**src/rtl/dm_hw_allocator_if.sv**
```systemverilog
// Alloc / response / free request bundle between RTL initiators and the hardware allocator.
interface dm_hw_allocator_if #(
  parameter int ADDR_W = 64,
  parameter int SIZE_W = 4
) ();
  logic              alloc_valid;
  logic              alloc_ready;
  logic [SIZE_W-1:0] alloc_size;
  logic [SIZE_W-1:0] alloc_align;
  logic              rsp_valid;
  logic              rsp_ready;
  logic              rsp_ok;
  logic [ADDR_W-1:0] rsp_addr;
  logic              free_valid;
  logic              free_ready;
  logic [ADDR_W-1:0] free_addr;
  logic              free_err;

  modport master (
    output alloc_valid, alloc_size, alloc_align, rsp_ready, free_valid, free_addr,
    input  alloc_ready, rsp_valid, rsp_ok, rsp_addr, free_ready, free_err
  );

  modport slave (
    input  alloc_valid, alloc_size, alloc_align, rsp_ready, free_valid, free_addr,
    output alloc_ready, rsp_valid, rsp_ok, rsp_addr, free_ready, free_err
  );
endinterface

```
**src/rtl/dm_hw_allocator.sv**
```systemverilog
// First-fit address allocator over NUM_UNITS units starting at BASE; one candidate
// offset is examined per cycle while an alloc is outstanding.
//
// state  | meaning
// IDLE   | accepting frees (priority) and allocs
// SEARCH | testing candidate offset idx for the latched size/alignment
// RESP   | holding the alloc result until rsp_ready
module dm_hw_allocator #(
  parameter int                ADDR_W    = 64,
  parameter logic [ADDR_W-1:0] BASE      = 1,
  parameter int                NUM_UNITS = 16,
  parameter int                MAX_SIZE  = 8,
  parameter int                SIZE_W    = $clog2(MAX_SIZE) + 1
) (
  input  logic             clock,
  input  logic             resetn,
  dm_hw_allocator_if.slave bus
);
  localparam int UNIT_W = $clog2(NUM_UNITS);
  // Two spare bits: idx + size + align can never wrap.
  localparam int CMP_W  = UNIT_W + 3;
  localparam logic [CMP_W-1:0] UNITS_C = CMP_W'(NUM_UNITS);

  typedef enum logic [1:0] {IDLE, SEARCH, RESP} state_e;

  state_e                           state_q, state_d;
  logic [NUM_UNITS-1:0]             used_q, used_d;
  logic [NUM_UNITS-1:0]             start_q, start_d;
  logic [NUM_UNITS-1:0][SIZE_W-1:0] len_q, len_d;
  logic [SIZE_W-1:0]                size_q, size_d;
  logic [SIZE_W-1:0]                align_q, align_d;
  logic [CMP_W-1:0]                 idx_q, idx_d;
  logic                             rsp_ok_q, rsp_ok_d;
  logic [ADDR_W-1:0]                rsp_addr_q, rsp_addr_d;
  logic                             free_bad_q, free_bad_d;
  logic                             free_err_q, free_err_d;

  logic [ADDR_W-1:0]    free_off;
  logic [UNIT_W-1:0]    free_idx;
  logic                 free_hit;
  logic [CMP_W-1:0]     free_end, cand_end, next_end;
  logic [NUM_UNITS-1:0] free_mask, fit_mask;
  logic                 size_ok, fits;

  always_comb begin
    free_off  = bus.free_addr - BASE;
    free_idx  = free_off[UNIT_W-1:0];
    free_hit  = (bus.free_addr >= BASE) && (free_off < ADDR_W'(NUM_UNITS)) && start_q[free_idx];
    free_end  = CMP_W'(free_idx) + CMP_W'(len_q[free_idx]);
    cand_end  = idx_q + CMP_W'(size_q);
    next_end  = cand_end + CMP_W'(align_q);
    size_ok   = (size_q != '0) && (size_q <= SIZE_W'(MAX_SIZE));
    free_mask = '0;
    fit_mask  = '0;
    for (int j = 0; j < NUM_UNITS; j++) begin
      free_mask[j] = (CMP_W'(j) >= CMP_W'(free_idx)) && (CMP_W'(j) < free_end);
      fit_mask[j]  = (CMP_W'(j) >= idx_q) && (CMP_W'(j) < cand_end);
    end
    fits = size_ok && (cand_end <= UNITS_C) && ((used_q & fit_mask) == '0);
  end

  always_comb begin
    state_d         = state_q;
    used_d          = used_q;
    start_d         = start_q;
    len_d           = len_q;
    size_d          = size_q;
    align_d         = align_q;
    idx_d           = idx_q;
    rsp_ok_d        = rsp_ok_q;
    rsp_addr_d      = rsp_addr_q;
    free_bad_d      = 1'b0;
    free_err_d      = free_bad_q;
    bus.alloc_ready = 1'b0;
    bus.free_ready  = 1'b0;
    bus.rsp_valid   = 1'b0;
    unique case (state_q)
      IDLE: begin
        bus.free_ready  = 1'b1;
        bus.alloc_ready = !bus.free_valid;
        if (bus.free_valid) begin
          if (free_hit) begin
            used_d            = used_q & ~free_mask;
            start_d[free_idx] = 1'b0;
          end else begin
            free_bad_d = 1'b1;
          end
        end else if (bus.alloc_valid) begin
          // Bad sizes also pass through SEARCH, which fails them on its first cycle.
          size_d  = bus.alloc_size;
          align_d = (bus.alloc_align == '0) ? SIZE_W'(1) : bus.alloc_align;
          idx_d   = '0;
          state_d = SEARCH;
        end
      end
      SEARCH: begin
        if (fits) begin
          used_d                    = used_q | fit_mask;
          start_d[idx_q[UNIT_W-1:0]] = 1'b1;
          len_d[idx_q[UNIT_W-1:0]]   = size_q;
          rsp_ok_d                  = 1'b1;
          rsp_addr_d                = BASE + ADDR_W'(idx_q);
          state_d                   = RESP;
        end else if (size_ok && (next_end <= UNITS_C)) begin
          idx_d = idx_q + CMP_W'(align_q);
        end else begin
          rsp_ok_d   = 1'b0;
          rsp_addr_d = '0;
          state_d    = RESP;
        end
      end
      RESP: begin
        bus.rsp_valid = 1'b1;
        if (bus.rsp_ready) state_d = IDLE;
      end
      default: state_d = IDLE;
    endcase
  end

  always_ff @(posedge clock) begin
    if (!resetn) begin
      state_q    <= IDLE;
      used_q     <= '0;
      start_q    <= '0;
      len_q      <= '0;
      size_q     <= '0;
      align_q    <= '0;
      idx_q      <= '0;
      rsp_ok_q   <= 1'b0;
      rsp_addr_q <= '0;
      free_bad_q <= 1'b0;
      free_err_q <= 1'b0;
    end else begin
      state_q    <= state_d;
      used_q     <= used_d;
      start_q    <= start_d;
      len_q      <= len_d;
      size_q     <= size_d;
      align_q    <= align_d;
      idx_q      <= idx_d;
      rsp_ok_q   <= rsp_ok_d;
      rsp_addr_q <= rsp_addr_d;
      free_bad_q <= free_bad_d;
      free_err_q <= free_err_d;
    end
  end

  assign bus.rsp_ok   = rsp_ok_q;
  assign bus.rsp_addr = rsp_addr_q;
  assign bus.free_err = free_err_q;
endmodule

```
**src/flat_wrapper.sv**
```systemverilog
// flat-port wrapper written by rule: the top's interface ports become plain ports
module dm_hw_allocator_flat 
#(
  parameter int                ADDR_W    = 64,
  parameter logic [ADDR_W-1:0] BASE      = 1,
  parameter int                NUM_UNITS = 16,
  parameter int                MAX_SIZE  = 8,
  parameter int                SIZE_W    = $clog2(MAX_SIZE) + 1
)
  (clock, resetn, bus_alloc_valid, bus_alloc_size, bus_alloc_align, bus_rsp_ready, bus_free_valid, bus_free_addr, bus_alloc_ready, bus_rsp_valid, bus_rsp_ok, bus_rsp_addr, bus_free_ready, bus_free_err);
  dm_hw_allocator_if #(.ADDR_W(ADDR_W), .SIZE_W(SIZE_W)) bus_i ();
  input  logic clock;
  input  logic resetn;
  input wire logic [$bits(bus_i.alloc_valid)-1:0] bus_alloc_valid;
  input wire logic [$bits(bus_i.alloc_size)-1:0] bus_alloc_size;
  input wire logic [$bits(bus_i.alloc_align)-1:0] bus_alloc_align;
  input wire logic [$bits(bus_i.rsp_ready)-1:0] bus_rsp_ready;
  input wire logic [$bits(bus_i.free_valid)-1:0] bus_free_valid;
  input wire logic [$bits(bus_i.free_addr)-1:0] bus_free_addr;
  output wire logic [$bits(bus_i.alloc_ready)-1:0] bus_alloc_ready;
  output wire logic [$bits(bus_i.rsp_valid)-1:0] bus_rsp_valid;
  output wire logic [$bits(bus_i.rsp_ok)-1:0] bus_rsp_ok;
  output wire logic [$bits(bus_i.rsp_addr)-1:0] bus_rsp_addr;
  output wire logic [$bits(bus_i.free_ready)-1:0] bus_free_ready;
  output wire logic [$bits(bus_i.free_err)-1:0] bus_free_err;
  assign bus_i.alloc_valid = bus_alloc_valid;
  assign bus_i.alloc_size = bus_alloc_size;
  assign bus_i.alloc_align = bus_alloc_align;
  assign bus_i.rsp_ready = bus_rsp_ready;
  assign bus_i.free_valid = bus_free_valid;
  assign bus_i.free_addr = bus_free_addr;
  assign bus_alloc_ready = bus_i.alloc_ready;
  assign bus_rsp_valid = bus_i.rsp_valid;
  assign bus_rsp_ok = bus_i.rsp_ok;
  assign bus_rsp_addr = bus_i.rsp_addr;
  assign bus_free_ready = bus_i.free_ready;
  assign bus_free_err = bus_i.free_err;
  dm_hw_allocator #(.ADDR_W(ADDR_W), .BASE(BASE), .NUM_UNITS(NUM_UNITS), .MAX_SIZE(MAX_SIZE), .SIZE_W(SIZE_W)) u_core (.clock(clock), .resetn(resetn), .bus(bus_i));
endmodule
```
**config.mk**
```make
export PLATFORM = ihp-sg13g2
export DESIGN_NAME = dm_hw_allocator_flat
export DESIGN_NICKNAME = d
export VERILOG_FILES = /design/src/rtl/dm_hw_allocator_if.sv /design/src/rtl/dm_hw_allocator.sv /design/src/flat_wrapper.sv
export SDC_FILE = /design/constraint.sdc
export NUM_CORES = 1
export LEC_CHECK = 0
export ABC_CLOCK_PERIOD_IN_PS = 2060
export BUFFER_PORTS_ARGS = -buffer_cell sg13g2_buf_2
export CAP_MARGIN = 20
export CORE_MARGIN = 20
export CORE_UTILIZATION = 53
export CTS_BUF_LIST = sg13g2_buf_16
export CTS_CLUSTER_DIAMETER = 200
export CTS_CLUSTER_SIZE = 5
export DETAILED_ROUTE_END_ITERATION = 10
export PLACE_DENSITY = 0.79
export REMOVE_ABC_BUFFERS = 1
export SYNTH_ARGS = -nofsm -noshare
export SYNTH_HDL_FRONTEND = slang
export SYNTH_SLANG_ARGS = --single-unit
```
**constraint.sdc**
```tcl
create_clock -name clock -period 2.06 [get_ports clock]
set_input_delay 0.103 -clock clock [delete_from_list [all_inputs] [get_ports clock]]
set_output_delay 0.103 -clock clock [all_outputs]
set_load 0.02 [all_outputs]
```
==> results.sh, run 1 <==
export IMPL_nWellTaps=0
export IMPL_violations="fanout limit, setup timing"
export IMPL_syn_avg_cell_area_um2=14.8
export IMPL_crit_top_cell="buf_8"
export IMPL_path_buf_inv=6
export IMPL_via_count=9419
export IMPL_final_cells=1499
export IMPL_cts_buffers=49
export IMPL_path_class="flop to flop"
export IMPL_dr_pass1_iters=5
export IMPL_dp_hpwl_um=31500
export IMPL_grt_pass1_wl_um=63700
export IMPL_final_cell_mix="buf_1, tiehi, buf_2, dfrbpq_1, and2_1"
export IMPL_cts_tree="built"
export IMPL_worst_path_stages=16
export IMPL_timing_final_hold_violations=0
export IMPL_h_tree_depth=5
export IMPL_drc=0
export IMPL_r2r_cells=16
export IMPL_skew_ps=7.44
export IMPL_status="finished, violations left"
export IMPL_synth_seq_cells=123
export IMPL_ir_drop_uv=8560
export IMPL_worst_path_max_delay_cell="nand4_1"
export IMPL_ys_types=36
export IMPL_dieArea_um2=45800
export IMPL_drt_metal2_wl_um=20000
export IMPL_die_h_um=214
export IMPL_core_area_um2=29600
export IMPL_ys_warnings_count=1
export IMPL_drt_iter0_markers=765
export IMPL_crit_required_ps=2200
export IMPL_gp_congestion=0.511
export IMPL_timing_final_max_slew_violations=0
export IMPL_r2r_slack_ps=-190
export IMPL_max_cap_viol_count=0
export IMPL_avgViaCountPerCell=6.28
export IMPL_drive_gt1_frac=0.156
export IMPL_fin_crit_sh=1.09
export IMPL_cts_sinks=123
export IMPL_tightestPinTransition_ps=341
export IMPL_grt_overflow_total=0
export IMPL_dp_cells=1422
export IMPL_fin_ws_ps=-192
export IMPL_final_common_cell="buf_1"
export IMPL_initial_core_util=0.543
export IMPL_rsz0062_at_grt="yes"
export IMPL_drt_wl_total_um=42600
export IMPL_hp_class="input port to flop"
export IMPL_rows=45
export IMPL_leakage_nw=689
export IMPL_track_usage=0.122
export IMPL_wl_metal4_um=3370
export IMPL_grt_antenna_before_repair=0
export IMPL_drv_fanout=1
export IMPL_die_x_um=214
export IMPL_cp_max_fo=7
export IMPL_fin_util=0.725
export IMPL_worstPathCellList="buf_1 -> and2_1 -> a221oi_1 -> o21ai_1 -> a221oi_1 -> buf_8 -> buf_8 -> o21ai_1 -> nand4_1 -> a21oi_2 -> nand2_2 -> buf_8 -> buf_4 -> or2_1 -> buf_8 -> a221oi_1"
export IMPL_end_kind="flop"
export IMPL_start_kind="flop"
export IMPL_holdPathStages=3
export IMPL_wire_per_inst_um=28.4
export IMPL_metal3_length_um=19100
export IMPL_cts_path_max_buffers=3
export IMPL_seq_area_frac_synth=0.376
export IMPL_cp_data_arrival_time_ps=2390
export IMPL_diodes=0
export IMPL_worst_path_largest_cell_delay_ps=210
export IMPL_fin_nets=1573
export IMPL_grt_max_degree=17
export IMPL_syn2layout_area_growth_pct=33.5
export IMPL_slew_headroom=0.864
export IMPL_p_per_area_nw_per_um2=417
export IMPL_cts_clk_slew_worst_paths_ps=20
export IMPL_grt_pass1_vias=9042
export IMPL_synthesis_area_um2=16000
export IMPL_clock_latency_ps=290
export IMPL_fin_crit_ps=2250
export IMPL_fmax_ghz=0.444
export IMPL_synthCells=1087
export IMPL_ant_nets=0
export IMPL_path_delay_family="compound AO/OA/AOI/OAI gates"
export IMPL_cts_root_buf="buf_16"
export IMPL_port_buffers=89
export IMPL_setup_violations=111
export IMPL_ios=146
==> per-stage QoR <==
step	hold WS, ps	cell area [um2]	power, W	setup WS [ps]	TNS [ps]
after floorplan	188	15900	0.00381	-825	-71530
after global placement	252	18800	0.00422	-141	-6560
after detailed placement	253	18800	0.00424	-183	-10030
after CTS	18.6	21300	0.00887	-126	-5960
after global routing	30.9	21400	0.00914	-306	-24240
final	38.1	21400	0.00893	-192	-12180
==> final cells by class <==
cell class	instances	area, um2
repair buffers	345	3190
inverters	42	232
clock inverters	5	27.2
multi-input cells	756	8420
tie cells	179	1300
flip-flops and latches	123	6030
fillers	1255	8140
clock buffers	49	2220
==> state kept, by name (all words and copies together), names as in the netlist <==
name	cells
u_core.len_q	64
u_core.start_q	16
u_core.used_q	16
u_core.bus.rsp_addr	7
u_core.idx_q	7
u_core.align_q	4
u_core.size_q	4
u_core.state_q	2
u_core.bus.free_err	1
u_core.bus.rsp_ok	1
u_core.free_bad_q	1
==> repair_timing <==
item | CTS | global route
resized for setup | 21 | 19
pin swaps | 22 | 25
setup endpoints to repair | 106 | 113
endpoints found under the hold margin | 1 | 0
setup buffers | 19 | 8
hold buffers | 1 | 0
==> worst reg2reg max path, stage by stage, from the launching register on <==
cell,delay [ps]
dfrbpq_1,190
buf_1,80
and2_1,100
a221oi_1,110
o21ai_1,180
a221oi_1,170
buf_8,130
buf_8,80
o21ai_1,90
nand4_1,210
a21oi_2,130
nand2_2,110
buf_8,100
buf_4,80
or2_1,110
buf_8,90
a221oi_1,160
==> cells in the mapped netlist <==
cell type,instances,share of area
a21oi_2,1,0.00090
buf_1,126,0.057
and2_1,95,0.054
nand2_1,84,0.038
nor4_1,20,0.014
xnor2_1,19,0.017
buf_2,13,0.0073
or4_1,3,0.0027
o21ai_1,90,0.051
and3_1,14,0.011
inv_2,1,0.00045
nand3_1,44,0.025
a21o_1,15,0.012
and4_1,4,0.0036
nor3_1,28,0.016
nor4_2,1,0.0014
a221oi_1,27,0.024
nand4_1,21,0.014
mux2_1,73,0.083
or3_1,14,0.011
nor2_1,56,0.025
a21oi_1,61,0.034
nand3b_1,4,0.0032
nor2b_1,12,0.0068
tiehi,1,0.00045
buf_4,19,0.017
or2_1,13,0.0073
dfrbpq_1,123,0.38
xor2_1,3,0.0027
tielo,1,0.00045
inv_1,41,0.014
buf_8,6,0.0088
nand2_2,1,0.00068
mux4_1,16,0.038
a22oi_1,14,0.0095
nand2b_1,23,0.013
==> per-layer routing <==
metal   up-vias  track usage  share of wire
Metal2     4340        0.299           0.47
Metal4        8      0.00663          0.079
Metal3      596        0.194           0.45
Metal1     4475            -              -
Metal5        -            0        0.00061
==> power by group <==
group / internal, W / switching, W
combinational: 0.000420 / 0.000580
sequential: 0.00329 / 0.0000276
clock: 0.00345 / 0.00116
==> path summary, 6_finish.rpt <==
check / endpoint / startpoint
worst max-delay path: u_core.start_q[8]$_SDFFE_PN0P_ / u_core.idx_q[0]$_SDFFE_PN0P_
worst min register to register: u_core.bus.free_err$_SDFF_PN0_ / u_core.free_bad_q$_SDFF_PN0_
worst min-delay path: u_core.align_q[0]$_SDFFE_PN0P_ / bus_alloc_align[0]
worst max register to register: u_core.start_q[8]$_SDFFE_PN0P_ / u_core.idx_q[0]$_SDFFE_PN0P_
==> cells by family (layout without fill, tap and decap cells) <==
group,count (synthesis),count (layout),synth area share
AO/OA/AOI/OAI,208,208,0.132
multiplexers,89,89,0.121
XOR/XNOR,22,22,0.0199
other,2,179,0.000905
AND/OR/NAND/NOR,437,437,0.246
flip-flops,123,123,0.376
buffers and inverters,206,441,0.105
(Power assumes the default switching activity.)
==> run 2: changes to the inputs <==
- ABC_CLOCK_PERIOD_IN_PS: 2060 -> 2400
- BUFFER_PORTS_ARGS: -buffer_cell sg13g2_buf_2 -> -buffer_cell sg13g2_buf_1
- CORE_MARGIN: 20 -> default
- CORE_UTILIZATION: 53 -> 59
- PLACE_DENSITY: 0.79 -> 0.83
- clock period: 2.06 -> 2.4 ns (I/O delays scaled with it)
==> run 2 against run 1 <==
The flow finishes with violations (fanout limit). Combinational power decreased by 23%. Final cell count is 6.9% lower. Non-clock buffer count shrank 103. First-iteration DRC count grew 3.4%. Via count is 2.3% lower. Routed wire length fell by 2.3%. Maximum frequency decreased by 4.5%. Sequential cell count stayed put. Die area decreased by 13%. Core utilization increased by 2.7 points. Clock power shrank 14%. Critical path type unchanged. Critical endpoint is now u_core.start_q[1]$_SDFFE_PN0P_. Highest routed layer unchanged.
==> results.sh, run 2 (synthesis gave the netlist of run 1 again) <==
export IMPL_status="finished, violations left"
export IMPL_violations="fanout limit"
export IMPL_fin_util=0.751
export IMPL_core_area_um2=26800
export IMPL_diodes=0
export IMPL_timing_final_max_slew_violations=0
export IMPL_fillers=1083
export IMPL_fin_nets=1470
export IMPL_grt_overflow_total=0
export IMPL_end_kind="flop"
export IMPL_grt_pass1_vias=8758
export IMPL_sequentialPowerShare=0.376
export IMPL_power_switching_w=0.00150
export IMPL_cts_clk_slew_worst_paths_ps=20
export IMPL_leakage_nw=574
export IMPL_comb_power_share=0.101
export IMPL_top_layer="Metal5"
export IMPL_fin_crit_sh=0.982
export IMPL_grt_antenna_before_repair=0
export IMPL_hp_class="input port to flop"
export IMPL_r2r_start="u_core.idx_q[1]$_SDFFE_PN0P_"
export IMPL_metal3_length_um=18400
export IMPL_cts_path_max_buffers=3
export IMPL_h_tree_depth=5
export IMPL_path_class="flop to flop"
export IMPL_setup_violations=0
export IMPL_tns_ps=0
export IMPL_slew_headroom=0.850
export IMPL_fin_hold_ws_ps=38.4
export IMPL_via_count=9201
export IMPL_total_power_w=0.00757
export IMPL_cp_data_arrival_time_ps=2490
export IMPL_wire_per_inst_um=29.8
export IMPL_tightestPinTransition_ps=376
export IMPL_final_common_cell="buf_1"
export IMPL_ctsHoldBuffers=0
export IMPL_drt_iter0_markers=791
export IMPL_gp_congestion=0.529
export IMPL_ios=146
export IMPL_p_per_area_nw_per_um2=377
export IMPL_die_x_um=200
export IMPL_reg_top3="u_core.len_q x64, u_core.start_q x16, u_core.used_q x16"
export IMPL_r2r_slack_ps=40
export IMPL_avgViaCountPerCell=6.59
export IMPL_holdPathEnd="u_core.free_bad_q$_SDFF_PN0_"
export IMPL_track_usage=0.134
export IMPL_start_kind="flop"
export IMPL_cts_tree="built"
export IMPL_drive_gt1_frac=0.0731
export IMPL_area_sequential_um2=6030
export IMPL_ant_nets=0
export IMPL_drt_wl_total_um=41600
export IMPL_wl_metal4_um=3750
export IMPL_nWellTaps=0
export IMPL_drv_fanout=1
export IMPL_multi_input_area_um2=8370
export IMPL_initial_core_util=0.600
export IMPL_rows=43
export IMPL_r2r_cells=13
export IMPL_dp_cells=1320
export IMPL_min_from="bus_free_valid"
export IMPL_syn2layout_area_growth_pct=25.3
export IMPL_r2r_end="u_core.start_q[1]$_SDFFE_PN0P_"
export IMPL_fin_crit_ps=2360
export IMPL_grt_pass1_wl_um=61700
export IMPL_max_cap_viol_count=0
export IMPL_port_buffers=89
export IMPL_swShare=0.198
export IMPL_die_h_um=200
export IMPL_top_register="u_core.len_q"
export IMPL_cts_sinks=123
export IMPL_clock_latency_ps=290
export IMPL_power_frac_clock=0.523
export IMPL_p_int_w=0.00607
export IMPL_ir_drop_uv=12800
export IMPL_largest_reg_flops=64
export IMPL_drt_metal2_wl_um=19200
export IMPL_timing_final_hold_violations=0
export IMPL_cts_buffers=49
export IMPL_drc=0
export IMPL_final_cell_mix="buf_1, tiehi, dfrbpq_1"
export IMPL_grt_max_degree=17
export IMPL_cp_max_fo=7
export IMPL_holdPathStages=3
export IMPL_fmax_ghz=0.424
export IMPL_final_cells=1396
export IMPL_dieArea_um2=40000
export IMPL_cts_root_buf="buf_16"
export IMPL_skew_ps=14.5
export IMPL_crit_required_ps=2540
export IMPL_dr_pass1_iters=5
export IMPL_dp_hpwl_um=29600
run 2: what timing repair did:
item | CTS | global route
resized for setup | 7 | 34
pin swaps | 9 | 18
setup endpoints to repair | 56 | 104
setup buffers | 4 | 18
run 2: worst max-delay path, stage by stage, from the launching register on:
cell      delay [ps]
dfrbpq_1         230
buf_8            110
and2_2           120
a221oi_1          60
o21ai_1          170
a221oi_1         210
buf_2            160
o21ai_1          120
nand4_1          200
a21oi_2          130
nand2_2          140
buf_8            120
or3_2            260
a221oi_1         170
run 2: worst max path at each step:
stage                                       start                              end  cells past startpoint
floorplan            u_core.idx_q[1]$_SDFFE_PN0P_     u_core.idx_q[2]$_SDFFE_PN0P_                     10
global placement                 bus_free_addr[1]  u_core.start_q[14]$_SDFFE_PN0P_                     14
detailed placement               bus_free_addr[1]   u_core.start_q[6]$_SDFFE_PN0P_                     13
CTS                 u_core.size_q[1]$_SDFFE_PN0P_   u_core.start_q[4]$_SDFFE_PN0P_                     14
global route         u_core.idx_q[1]$_SDFFE_PN0P_    u_core.len_q[51]$_SDFFE_PN0P_                     13
finish               u_core.idx_q[1]$_SDFFE_PN0P_   u_core.start_q[1]$_SDFFE_PN0P_                     13
run 2: area by class of cell:
cell class,instances,share of cell area
multi-input combinational,756,0.416
sequential,123,0.300
clock buffer,49,0.111
timing repair buffer,242,0.0961
tie,179,0.0646
inverter,42,0.0115
clock inverter,5,0.00135
run 2: power by group through the flow:
| stage | clock [W] | sequential (W) | combinational [W] |
|---|---|---|---|
| floorplan | 0 | 0.00287 | 0.000401 |
| global placement | 0 | 0.00286 | 0.000668 |
| detailed placement | 0 | 0.00286 | 0.000679 |
| CTS | 0.00394 | 0.00285 | 0.000700 |
| global route | 0.00405 | 0.00285 | 0.000823 |
| finish | 0.00396 | 0.00285 | 0.000767 |
run 2: stage by stage:
stage          worst slack, ps  area (um2)
4_1_cts                   4.84       19800
3_3_place_gp             -48.0       17500
5_1_grt                  -65.0       20100
6_report                  42.1       20100
2_1_floorplan             -485       15900
3_5_place_dp             -91.6       17500
run 2: layer usage:
| metal | vias to the layer above | GRT usage |
|---|---|---|
| Metal3 | 652 | 0.211 |
| Metal1 | 4268 | - |
| Metal5 | - | 0 |
| Metal4 | 30 | 0.00554 |
| Metal2 | 4251 | 0.331 |
==> run 3: changes to the inputs <==
- CTS_BUF_LIST: sg13g2_buf_16 -> default
==> run 3 against run 2 <==
The flow finishes with violations (fanout limit, setup timing). Routed wire length decreased by 7.8%. Worst hold slack got worse by 24 ps. Non-clock buffer count increased by 2. Final area decreased by 3.6%. Global-route usage decreased by 0.89 points. Critical path type unchanged. Clock-buffer cell count unchanged.
==> results.sh, run 3 (synthesis gave the netlist of run 1 again) <==
export IMPL_drt_metal2_wl_um=18100
export IMPL_cp_data_arrival_time_ps=2610
export IMPL_hp_class="input port to flop"
export IMPL_timing_final_hold_violations=0
export IMPL_skew_ps=7.10
export IMPL_holdPathStages=3
export IMPL_h_tree_depth=5
export IMPL_port_buffers=89
export IMPL_ios=146
export IMPL_start_kind="flop"
export IMPL_path_delay_family="buffers and inverters"
export IMPL_p_per_area_nw_per_um2=329
export IMPL_grt_pass1_wl_um=57900
export IMPL_fmax_ghz=0.415
export IMPL_fin_crit_ps=2410
export IMPL_syn2layout_area_growth_pct=20.7
export IMPL_ant_nets=0
export IMPL_fin_crit_sh=1.00
export IMPL_final_cell_mix="buf_1, tiehi, dfrbpq_1"
export IMPL_setup_violations=1
export IMPL_gp_congestion=0.529
export IMPL_top_register="u_core.len_q"
export IMPL_cp_max_fo=8
export IMPL_dp_hpwl_um=29600
export IMPL_path_buf_inv=7
export IMPL_grt_antenna_before_repair=0
export IMPL_cts_buffers=49
export IMPL_timing_final_max_slew_violations=0
export IMPL_ir_drop_uv=12400
export IMPL_initial_core_util=0.600
export IMPL_drive_gt1_frac=0.0701
export IMPL_avgViaCountPerCell=6.29
export IMPL_end_kind="flop"
export IMPL_fillers=1193
export IMPL_cts_root_buf="buf_8"
export IMPL_cts_path_max_buffers=3
export IMPL_crit_required_ps=2610
export IMPL_fin_nets=1472
export IMPL_wire_per_inst_um=27.4
export IMPL_diodes=0
export IMPL_largest_reg_flops=64
export IMPL_worstPathCellList="a22oi_1 -> buf_1 -> o21ai_1 -> buf_2 -> buf_1 -> a21oi_1 -> a221oi_1 -> buf_2 -> buf_1 -> o21ai_1 -> and3_1 -> and4_1 -> buf_2 -> buf_2 -> and2_1 -> nand4_1 -> a221oi_1"
export IMPL_dr_pass1_iters=5
export IMPL_metal3_length_um=18000
export IMPL_via_count=8787
export IMPL_worst_path_stages=17
export IMPL_nWellTaps=0
export IMPL_cts_sinks=123
export IMPL_fin_util=0.724
export IMPL_path_class="flop to flop"
export IMPL_rows=43
export IMPL_final_common_cell="buf_1"
export IMPL_drv_fanout=1
export IMPL_dieArea_um2=40000
export IMPL_drt_wl_total_um=38400
export IMPL_wl_metal4_um=2250
export IMPL_worst_path_max_delay_cell="a221oi_1"
export IMPL_violations="fanout limit, setup timing"
export IMPL_die_x_um=200
export IMPL_grt_pass1_vias=8612
export IMPL_place_area_um2=17500
export IMPL_core_area_um2=26800
export IMPL_clock_latency_ps=370
export IMPL_worst_path_largest_cell_delay_ps=220
export IMPL_max_cap_viol_count=0
export IMPL_grt_max_degree=17
export IMPL_fin_hold_ws_ps=14.3
export IMPL_reg_top3="u_core.len_q x64, u_core.start_q x16, u_core.used_q x16"
export IMPL_status="finished, violations left"
export IMPL_leakage_nw=586
export IMPL_drc=0
export IMPL_r2r_cells=17
export IMPL_tns_ps=-7.86
export IMPL_stdcell_area_um2=19400
export IMPL_die_h_um=200
export IMPL_tightestPinTransition_ps=359
export IMPL_drt_iter0_markers=636
export IMPL_r2r_slack_ps=-8
export IMPL_grt_overflow_total=0
export IMPL_slew_headroom=0.857
export IMPL_fin_ws_ps=-7.86
export IMPL_crit_top_cell="buf_2"
export IMPL_cts_tree="built"
export IMPL_track_usage=0.125
export IMPL_cts_clk_slew_worst_paths_ps=20
## run 3: final timing paths
| path | from | endpoint |
|---|---|---|
| max | u_core.idx_q[0]$_SDFFE_PN0P_ | u_core.used_q[10]$_SDFFE_PN0P_ |
| min | bus_alloc_size[0] | u_core.size_q[0]$_SDFFE_PN0P_ |
| max reg2reg | u_core.idx_q[0]$_SDFFE_PN0P_ | u_core.used_q[10]$_SDFFE_PN0P_ |
| min reg2reg | u_core.free_bad_q$_SDFF_PN0_ | u_core.bus.free_err$_SDFF_PN0_ |
## run 3: final cells by class
type	count	area (um2)	area share
clock inverter	5	27.2	0.00140
timing repair buffer	244	1920	0.0993
clock buffer	49	1500	0.0776
inverter	42	230	0.0119
sequential	123	6030	0.311
tie	179	1300	0.0671
multi-input combinational	756	8360	0.431
## run 3: timing repair
item	4_1_cts	5_1_grt
resized for setup	2	32
setup endpoints to repair	19	109
pin swaps	7	15
hold buffers	2	0
hold endpoints to repair	2	0
setup buffers	3	19
## run 3: metal layers
metal / vias up / GRT usage / share of wire
Metal1: 4273 / - / -
Metal2: 4053 / 0.296 / 0.47
Metal3: 449 / 0.208 / 0.47
Metal4: 12 / 0.00399 / 0.059
Metal5: - / 0 / 0.0019
## run 3: worst register-to-register path, stage delays in order, from the launching register on
cell      delay (ps)
dfrbpq_1         210
a22oi_1          120
buf_1            100
o21ai_1           70
buf_2            110
buf_1             90
a21oi_1           80
a221oi_1          50
buf_2            120
buf_1            100
o21ai_1          110
and3_1           160
and4_1           190
buf_2            140
buf_2            130
and2_1           120
nand4_1          130
a221oi_1         220
## run 3: metrics by stage
step	cells	setup WS (ps)	total power, W
global route	1398	-49.5	0.00654
CTS	1379	2.03	0.00632
detailed placement	1320	-91.6	0.00354
finish	1398	-7.86	0.00637
floorplan	1100	-485	0.00327
global placement	1320	-48.0	0.00353
## run 3: power by group
part | internal (W) | switching (W) | total (W)
Combinational | 0.000277 | 0.000465 | 0.000742
Sequential | 0.00282 | 0.0000212 | 0.00285
Clock | 0.00198 | 0.000802 | 0.00278
